## src/rtl/decodificador_acoes.sv

```systemverilog
// Step-code decoder for the toy-dog sequencer. It samples the ripple counter's
// step code, filters out ripple glitches, drives the actuator pattern for that
// step for ACT_CYC cycles, then pulses adv to clock the counter to the next step.
module decodificador_acoes #(
  parameter int STABLE_CYC = 4,
  parameter int ACT_CYC    = 50000,
  parameter int WAIT_MAX   = 1000,
  parameter int TONE_DIV   = 250
) (
  input  logic       clk,
  input  logic       rst_n,
  input  logic       en,
  input  logic [2:0] step,
  output logic       adv,
  output logic       eyes_led,
  output logic       tail_motor,
  output logic       legs_motor,
  output logic       buzzer,
  output logic       busy,
  output logic [2:0] cur_step,
  output logic       err
);

  localparam logic [7:0]  STAB_T    = 8'(STABLE_CYC);
  localparam logic [19:0] ACT_LAST  = 20'(ACT_CYC - 1);
  localparam logic [15:0] WAIT_LAST = 16'(WAIT_MAX - 1);
  localparam logic [15:0] TONE_LAST = 16'(TONE_DIV - 1);

  typedef enum logic [1:0] {IDLE, SETTLE, RUN, DONE} state_t;

  state_t      state, state_nx;
  logic [2:0]  sync1, sync2;
  logic [7:0]  stab_cnt;
  logic [19:0] act_cnt;
  logic [15:0] wait_cnt;
  logic [15:0] tone_cnt;
  logic        tone_ph;
  logic        stable, accept, timeout, run_on;

  // stab_cnt is the number of consecutive identical samples now held in sync2
  assign stable = (stab_cnt >= STAB_T);
  assign run_on = en && (state == RUN);
  assign busy   = (state != IDLE);

  // Two-flop synchronizer plus stability counter; the counter restarts at 1
  // whenever the sample entering sync2 differs from the one it replaces.
  always_ff @(posedge clk or negedge rst_n) begin
    if (!rst_n) begin
      sync1    <= '0;
      sync2    <= '0;
      stab_cnt <= '0;
    end else begin
      sync1 <= step;
      sync2 <= sync1;
      if (sync1 != sync2)      stab_cnt <= 8'd1;
      else if (stab_cnt != '1) stab_cnt <= stab_cnt + 8'd1;
    end
  end

  // State register
  always_ff @(posedge clk or negedge rst_n) begin
    if (!rst_n) state <= IDLE;
    else        state <= state_nx;
  end

  // Next-state logic; en low overrides everything and returns to IDLE
  always_comb begin
    state_nx = state;
    accept   = 1'b0;
    timeout  = 1'b0;
    if (!en) begin
      state_nx = IDLE;
    end else begin
      case (state)
        IDLE:   state_nx = SETTLE;
        SETTLE: if (stable) begin
                  accept = 1'b1;
                  // codes 6/7 only flag err; stay here until a legal code settles
                  if (sync2 <= 3'd5) state_nx = RUN;
                end
        RUN:    if (act_cnt == ACT_LAST) state_nx = DONE;
        DONE:   if (sync2 != cur_step)          state_nx = SETTLE;
                else if (wait_cnt == WAIT_LAST) timeout  = 1'b1;
        default: state_nx = IDLE;
      endcase
    end
  end

  // Step latch, sticky error and action/wait timers
  always_ff @(posedge clk or negedge rst_n) begin
    if (!rst_n) begin
      cur_step <= '0;
      err      <= 1'b0;
      act_cnt  <= '0;
      wait_cnt <= '0;
    end else begin
      if (accept) cur_step <= sync2;
      if (!en)                                  err <= 1'b0;
      else if ((accept && sync2[2:1] == 2'b11) || timeout) err <= 1'b1;
      act_cnt <= (state == RUN) ? act_cnt + 20'd1 : '0;
      // wait_cnt == 0 marks the cycle that issues adv, both on DONE entry and
      // after each timeout
      if (state == DONE && state_nx == DONE) wait_cnt <= timeout ? '0 : wait_cnt + 16'd1;
      else                                   wait_cnt <= '0;
    end
  end

  // Bark tone phase generator, restarted low on every RUN entry
  always_ff @(posedge clk or negedge rst_n) begin
    if (!rst_n) begin
      tone_cnt <= '0;
      tone_ph  <= 1'b0;
    end else if (state == RUN) begin
      if (tone_cnt == TONE_LAST) begin
        tone_cnt <= '0;
        tone_ph  <= ~tone_ph;
      end else begin
        tone_cnt <= tone_cnt + 16'd1;
      end
    end else begin
      tone_cnt <= '0;
      tone_ph  <= 1'b0;
    end
  end

  // Registered actuator drives and advance pulse. adv comes from DONE, so it
  // always lands one cycle after the actuators drop; the !adv term keeps it
  // from repeating even when WAIT_MAX is 1.
  always_ff @(posedge clk or negedge rst_n) begin
    if (!rst_n) begin
      eyes_led   <= 1'b0;
      tail_motor <= 1'b0;
      legs_motor <= 1'b0;
      buzzer     <= 1'b0;
      adv        <= 1'b0;
    end else begin
      eyes_led   <= run_on && (cur_step == 3'd0 || cur_step == 3'd4);
      tail_motor <= run_on && (cur_step == 3'd1 || cur_step == 3'd4);
      legs_motor <= run_on && (cur_step == 3'd3);
      buzzer     <= run_on && (cur_step == 3'd2) && tone_ph;
      adv        <= en && (state == DONE) && (wait_cnt == '0) && !adv;
    end
  end

endmodule

```

## config.mk

```make
export PLATFORM = ihp-sg13g2
export DESIGN_NAME = decodificador_acoes
export DESIGN_NICKNAME = d
export VERILOG_FILES = /design/src/rtl/decodificador_acoes.sv
export SDC_FILE = /design/constraint.sdc
export NUM_CORES = 1
export LEC_CHECK = 0
export BUFFER_PORTS_ARGS = -buffer_cell sg13g2_buf_1
export CORE_MARGIN = 20
export CORE_UTILIZATION = 50
export DETAILED_ROUTE_END_ITERATION = 10
export GPL_ROUTABILITY_DRIVEN = 0
export GPL_TIMING_DRIVEN = 0
export PLACE_DENSITY = 0.77
export RECOVER_POWER = 100
export SYNTH_ARGS = -nofsm -noshare
export SYNTH_HDL_FRONTEND = slang
export SYNTH_SLANG_ARGS = --single-unit
```

## constraint.sdc

```tcl
create_clock -name clk -period 1.35 [get_ports clk]
set_input_delay 0.2025 -clock clk [delete_from_list [all_inputs] [get_ports clk]]
set_output_delay 0.2025 -clock clk [all_outputs]
set_load 0.02 [all_outputs]
```

Yosys cells after proc, flatten, opt, wreduce, memory -nomap -nowiden
Index checks and enable logic that the tools add are counted.
{ "op_classes": {"add_sub_neg": 4, "n_lt_le_gt_ge": 2, "eq_ne": 17, "n_mux": 24, "bitwise": 1, "n_reduce_logical": 20} }
{ "op_table": {"columns": ["op", "n"], "rows": [
  ["two-way mux 16 bit", 4],
  ["adder 16 x 1 -> 16 bit (second input constant)", 2],
  ["adder 20 x 1 -> 20 bit (second input constant)", 1],
  ["equality test 20 x 16 -> 1 bit (second input constant)", 1],
  ["two-way mux 20 bit", 1],
  ["equality test 16 x 10 -> 1 bit (second input constant)", 1],
  ["equality test 16 x 8 -> 1 bit (second input constant)", 1],
  ["logical NOT 16 bit", 1],
  ["two-way mux 8 bit", 2],
  ["logical AND 1 bit", 11],
  ["two-way mux 1 bit", 11],
  ["two-way mux 2 bit", 5],
  ["adder 8 x 1 -> 8 bit (second input constant)", 1],
  ["equality test 2 bit (second input constant)", 4],
  ["greater-or-equal comparator 8 x 3 -> 1 bit (second input constant)", 1],
  ["!= test 8 bit (second input constant)", 1],
  ["one-hot mux 2 bit (4 select lines)", 1],
  ["equality test 3 x 2 -> 1 bit (second input constant)", 2],
  ["!= test 3 bit", 2],
  ["!= test 2 x 1 -> 1 bit (second input constant)", 2],
  ["nonzero test 2 bit", 2],
  ["equality test 3 x 1 -> 1 bit (second input constant)", 1],
  ["equality test 3 bit (second input constant)", 1],
  ["<= comparator 3 bit (second input constant)", 1],
  ["other kinds (6)", 8]
]} }
{ "word_totals": {"register_bits": 78, "input_bits": 6} }

Logic depth before layout (Yosys ltp)
Gate-level depths: netlist (run 1).
{ "depth": {"ltp_word": 8, "depth_mapped": 6, "depth_no_buf": 4} }

Worst setup path after synthesis (run 1)
Ideal clock, no wire load.
{ "synth_path": {"path_kind": "flip-flop to flip-flop", "startpoint": "register act_cnt[4]", "endpoint": "register act_cnt[19]", "arrival_ns": 0.972, "required_ns": 1.232, "path_slack_ns": 0.260, "stages_incl_launch_ff": 6, "n_path_buf": 1, "synth_period_minus_slack_ns": 1.090, "path_cell_list": "dfrbpq_1 > nand4_1 > buf_2 > nor4_2 > nand4_1 > mux2_1"} }
{ "synth_via": {"elab_chain_len": 2} }
{ "synth_rtl": {"columns": ["item", "line", "source"], "rows": [
  ["start: declaration", "34", "logic [19:0] act_cnt;"],
  ["start signal: assignment", "100", "act_cnt <= (state == RUN) ? act_cnt + 20'd1 : '0;"],
  ["adder 20 x 1 -> 20 bit", "100", null],
  ["two-way mux 20 bit", "100", null]
]} }
Every way passes these cells.
A chain may end at the register's enable or synchronous reset.

Worst setup path after layout (run 1)
{ "layout_path": {"startpoint": "register act_cnt[5]", "endpoint": "register act_cnt[19]"} }
Same word-level chain as after synthesis.

==> impl_metrics.toml, run 1 <==
[status]
status = "finished with violations"
violations = "fanout limit"

[route]
avgViaCountPerCell = 6.433
post_drt_wl_per_cell_um = 22.34
final_antenna_net_count = 0
vias = 2805
drc = 0
drtIter0Drc = 175
dr.pass1.iters = 4
drt-total-wl_mm = 9.742

[timing]
slew_headroom_pct = 87.00
tightest_slew_ns = 0.3259
fin_crit_ns = 1.240
setup_viol = 0
max_freq_mhz = 806.2
drv_fanout = 1
maxSlewViolCount = 0
rsz0062_at_grt = "no"
hold_viol = 0
fin_crit_sh_pct = 91.88
skew_ns = 0.002565

[floorplanning]
pin_count = 16
nWellTaps = 0
core_um2 = 13170
die_h_um = 156.5
dieArea_um2 = 24510
rows = 30
die-width_um = 156.5
initial_core_util_pct = 51.56

[layout]
seqCellArea_um2 = 3825
nFillCells = 678
nets = 442
drive_gt1_share_pct = 5.275
multi_input_area_um2 = 2823
n_antenna_cell = 0
fin_cells = 436
final_util_pct = 57.18
area_growth_pct = 10.90

[synthesis]
synth.area.top_cells = "dfrbpq_1, xnor2_1, nor2_1"
synth_warnings = 1
synth-seq-cells = 78
avgSynthCellArea_um2 = 18.11
synthFlopType = "dfrbpq_1"
yosysTopAreaCell = "dfrbpq_1"
syn_inst = 375
synth_cell_types = 28
synth_area_um2 = 6791
seq_area_frac_synth_pct = 56.27
synth_mux_area_share_pct = 1.336
synthXorXnorAreaFrac_pct = 9.832
ys_top_cells_by_count = "dfrbpq_1, nor2_1, xnor2_1, nand2_1, nand3_1"
synth_top_area_share_pct = 56.27
yosysMostFrequentCell = "dfrbpq_1"
synth-simple-area-share_pct = 25.38
synthesis.nets = 381
synth_compound_area_share_pct = 5.022
synth_comb_area_leader = "simple AND/OR/NAND/NOR gates"

[power_and_ir_drop]
swShare_pct = 13.88
power_density_nw_per_um2 = 629.8
power.leakage_nw = 391.7
clockPowerShare_pct = 30.9
internal_power_w = 0.004085
switchingPower_w = 0.0006583
combPwrFrac_pct = 2.3
peakVddDrop_mv = 12.17
seqPwrFrac_pct = 66.8

[global_routing]
gr-usage-all-layers_pct = 5.873
first_global_vias = 2870
grt_overflow_total = 0
grt_pass1_wl_mm = 16.70
antenna_found_initial = 0
grt_max_degree = 17

[cts]
cts.clk_slew.worst_paths_ns = 0.03
root_buffer = "buf_4"
numCtsBuffers = 17
h-tree-depth = 4
clk_latency_ns = 0.33
cts.sinks = 78
cts_tree = "built"
cts_max_path_buffers = 2

[place]
io_buffers = 15
dp_hpwl_mm = 7.154
dp.cells = 412

[setup_path]
critPathKind = "reg2reg"
cp_common_cell = "nand4_1"
cp_cell_sequence = "nand4_1, buf_2, buf_1, nor4_2, nand4_1, mux2_1"
slowest_stage = "dfrbpq_1"
crit_path_end_kind = "flop"
cp_slowest_stage_delay_ns = 0.24
crit_path_start_kind = "flop"
cp_max_fo = 8
cp.arrival_ns = 1.46
crit_required_ns = 1.57

[flow_run]
maxCapViolCount = 0

[hold_path]
worst_hold_path_type = "in2reg"
-- cell families (layout without fill, tap and decap cells) --
kind of cell / count (synthesis) / after routing
muxes: 5 / 5
xor gates and xnor gates: 46 / 46
and+or+nand+nor: 187 / 187
AOI/OAI and AO/OA: 36 / 36
buffers and inverters: 23 / 84
DFF: 78 / 78
-- power by group through the flow --
stage               sequential, W  clock (W)  combinational, W
floorplan                 0.00320          0         0.0000387
global placement          0.00321          0         0.0000917
detailed placement        0.00320          0          0.000104
CTS                       0.00317    0.00149          0.000110
global route              0.00317    0.00159          0.000118
finish                    0.00317    0.00147          0.000107
-- layout make-up --
type	instances	area share, %
Clock inverter	2	0.1445
Multi-Input combinational cell	274	37.49
Timing Repair Buffer	42	4.433
Inverter	13	0.9395
Clock buffer	17	5.204
Buffer	10	1.012
Sequential cell	78	50.78
-- flip-flops by register name, summed over array words and instances, names as in the netlist --
name,flops
adv,1
sync2,3
stab_cnt,8
state,2
err,1
buzzer,1
legs_motor,1
tone_ph,1
cur_step,3
eyes_led,1
act_cnt,20
wait_cnt,16
tail_motor,1
tone_cnt,16
sync1,3
-- worst paths after layout --
check / from / endpoint / slack, ns / cells after the start
max in group asynchronous: rst_n / act_cnt[14] / 0.54 / 4
hold / removal: en / legs_motor / 0.06 / 2
hold reg to reg: sync1[2] / sync2[2] / 0.21 / 0
min in group asynchronous: rst_n / wait_cnt[8] / 0.21 / 2
setup reg to reg: act_cnt[5] / act_cnt[19] / 0.11 / 6
setup / recovery: act_cnt[5] / act_cnt[19] / 0.11 / 6
-- stage by stage --
| stage | cell area [um^2] | setup WS (ns) | power (W) | hold slack [ns] | setup TNS (ns) |
|---|---|---|---|---|---|
| finish | 7532 | 0.1096 | 0.004743 | 0.05524 | 0 |
| global route | 7532 | 0.004930 | 0.004880 | 0.05082 | 0 |
| CTS | 7512 | 0.009719 | 0.004773 | 0.06082 | 0 |
| detailed placement | 7060 | 0.01773 | 0.003306 | 0.2076 | 0 |
| global placement | 6900 | -0.9372 | 0.003303 | 0.2058 | -71.46 |
| floorplan | 6791 | 0.2605 | 0.003243 | 0.2006 | 0 |
-- layout by cell type (no fill, tap or decap), drive strengths merged, types with 16 or more instances in the layout --
master / synthesis / layout
nand2: 25 / 25
nor3: 17 / 17
nand4: 16 / 16
nand3: 22 / 22
nor4: 16 / 16
xnor2: 34 / 34
a21oi: 18 / 18
dfrbpq: 78 / 78
buf: 10 / 66
nor2: 54 / 54
-- timing repair --
item	4_1_cts	5_1_grt
resized for setup	0	3
hold buffers	3	0
setup endpoints to repair	0	3
hold endpoints to repair	3	0
setup buffers	0	2
-- critical path: cells and delay by family (launching register included) --
kind | cells | cell delay, ns
flip-flops | 1 | 0.24
AND/OR/NAND/NOR | 3 | 0.48
buffers and inverters | 2 | 0.25
multiplexers | 1 | 0.16
-- routing by layer --
layer / global-route usage [%] / vias to the layer above / routed length, um
Metal3: 9.137 / 35 / 4328
Metal2: 14.99 / 1274 / 5130
Metal1: - / 1496 / -
Metal4: 0.07597 / 0 / 283
Metal5: 0 / - / 0
No activity file was read; power rests on OpenSTA's default activity.
==> inputs of run 2 (changes only) <==
==> constraint.sdc (replaced) <==
create_clock -name clk -period 1.35 [get_ports clk]
set_input_delay 0.0675 -clock clk [delete_from_list [all_inputs] [get_ports clk]]
set_output_delay 0.0675 -clock clk [all_outputs]
set_load 0.02 [all_outputs]
==> run 2 against run 1 <==
Effect of this change:
- the run still ends with fanout limit unresolved
- core utilization grew 0.12 points
- critical path type unchanged
- maximum frequency is essentially flat
- first-iteration DRC count down 22%
- sequential share of layout area down 0.11 points
- final area is 0.22% higher
- highest routed layer is now Metal5
==> impl_metrics.toml, run 2 (synthesized netlist as in run 1, its figures left out) <==
[status]
status = "finished with violations"
violations = "fanout limit"

[layout]
final_cell_mix = "dfrbpq_1, nor2_1, buf_1, xnor2_1, nand2_1"
drive_gt1_share_pct = 5.263
n_antenna_cell = 0
largest_register_ffs = 20
final_common_cell = "dfrbpq_1"
area_growth_pct = 11.14
reg_top3 = "act_cnt (20), tone_cnt (16), wait_cnt (16)"
final_util_pct = 57.30
nets = 443
regMostFlops = "act_cnt"

[floorplanning]
pin_count = 16
nWellTaps = 0
core_um2 = 13170
initial_core_util_pct = 51.56
dieArea_um2 = 24510
die-width_um = 156.5
rows = 30
die_h_um = 156.5

[setup_path]
crit_path_start_kind = "flop"
reg2reg_to = "act_cnt[19]"
r2r.worst_path.cells = 6
crit_required_ns = 1.57
cp-startpoint = "act_cnt[5]"
crit_path_end_kind = "flop"
critPathKind = "reg2reg"
timing.rr.start = "act_cnt[5]"
cp.arrival_ns = 1.46
reg2reg_slack_ns = 0.11
cp_max_fo = 8

[power_and_ir_drop]
power.leakage_nw = 391.3
internal_power_w = 0.004086
power_density_nw_per_um2 = 628.6
peakVddDrop_mv = 12.16
swShare_pct = 13.87
clockPowerShare_pct = 30.9
switchingPower_w = 0.0006583
seqPwrFrac_pct = 66.8
combPwrFrac_pct = 2.3

[cts]
h-tree-depth = 4
cts.clk_slew.worst_paths_ns = 0.03
cts_max_path_buffers = 2
cts_tree = "built"
cts.sinks = 78
root_buffer = "buf_4"
numCtsBuffers = 17
clk_latency_ns = 0.33

[place]
place_worst_setup_slack_ns = 0.01773
io_buffers = 15
dp_hpwl_mm = 7.154

[global_routing]
gr-usage-all-layers_pct = 5.881
grt_overflow_total = 0
antenna_found_initial = 0
grt_max_degree = 17
grt_pass1_wl_mm = 16.74
first_global_vias = 2878

[timing]
fin_crit_sh_pct = 91.84
tightest_slew_ns = 0.3257
final.setup.worst_slack_ns = 0.1102
maxSlewViolCount = 0
max_freq_mhz = 806.6
skew_ns = 0.002560
setup_viol = 0
drv_fanout = 1
fin_crit_ns = 1.240
rsz0062_at_grt = "no"
slew_headroom_pct = 87.01
fin_hold_ws_ns = 0.07974
hold_viol = 0

[route]
metal4_length_um = 217
highest_layer = "Metal5"
final_antenna_net_count = 0
drtIter0Drc = 136
avgViaCountPerCell = 6.439
drt-total-wl_mm = 9.737
drc = 0
drt-metal2-wl_mm = 5.190
dr.pass1.iters = 4
post_drt_wl_per_cell_um = 22.28
wl_metal3_mm = 4.325
vias = 2814

[flow_run]
maxCapViolCount = 0

[hold_path]
worst_hold_path_type = "in2async"
run 2: cell types whose count changed in the layout (fill, tap and decap cells not counted):
cell / change
dlygate4sd3_1: +1
run 2: final cells by class:
class	count	area (um^2)
Timing Repair Buffer	43	350.2
Clock buffer	17	391.9
Clock inverter	2	10.89
Multi-Input combinational cell	274	2823
Sequential cell	78	3825
Fill cell	675	5625
Buffer	10	76.20
Inverter	13	70.76
run 2: layer usage:
| layer | up-vias | track usage [%] |
|---|---|---|
| Metal5 | - | 0 |
| Metal3 | 33 | 9.166 |
| Metal2 | 1279 | 14.99 |
| Metal4 | 2 | 0.07597 |
| Metal1 | 1500 | - |
run 2: repair_timing:
item | in CTS | in global routing
endpoints found under the setup margin | 0 | 3
endpoints found under the hold margin | 4 | 0
setup buffers | 0 | 2
hold buffers | 4 | 0
gates resized for setup | 0 | 3
run 2: worst max-delay path by stage:
stage | endpoint | slack (ns) | depth (start not counted)
2_1_floorplan | act_cnt[19] | 0.26 | 5
3_3_place_gp | act_cnt[1] | -0.80 | 1
3_5_place_dp | act_cnt[19] | 0.02 | 6
4_1_cts | act_cnt[19] | 0.01 | 6
5_1_grt | act_cnt[19] | 0.005 | 6
6_report | act_cnt[19] | 0.11 | 6
run 2: worst max-delay path, cell delays in order, from the launching register on:
cell and delay (ns):
dfrbpq_1 0.24, nand4_1 0.14, buf_2 0.11, buf_1 0.14, nor4_2 0.19, nand4_1 0.15, mux2_1 0.16
run 2: metrics by stage:
stage          area, um^2  setup TNS (ns)  instances  total power, W
2_1_floorplan        6791               0        375        0.003243
3_3_place_gp         6900          -60.93        390        0.003303
3_5_place_dp         7060               0        412        0.003306
4_1_cts              7528               0        435        0.004775
5_1_grt              7548               0        437        0.004882
6_report             7548               0        437        0.004745
run 2: power groups by stage:
stage	Combinational (W)	Clock (W)	Sequential (W)
4_1_cts	0.000111	0.00149	0.00317
2_1_floorplan	0.0000387	0	0.00320
6_report	0.000109	0.00147	0.00317
5_1_grt	0.000120	0.00159	0.00317
3_3_place_gp	0.0000917	0	0.00321
3_5_place_dp	0.000104	0	0.00320
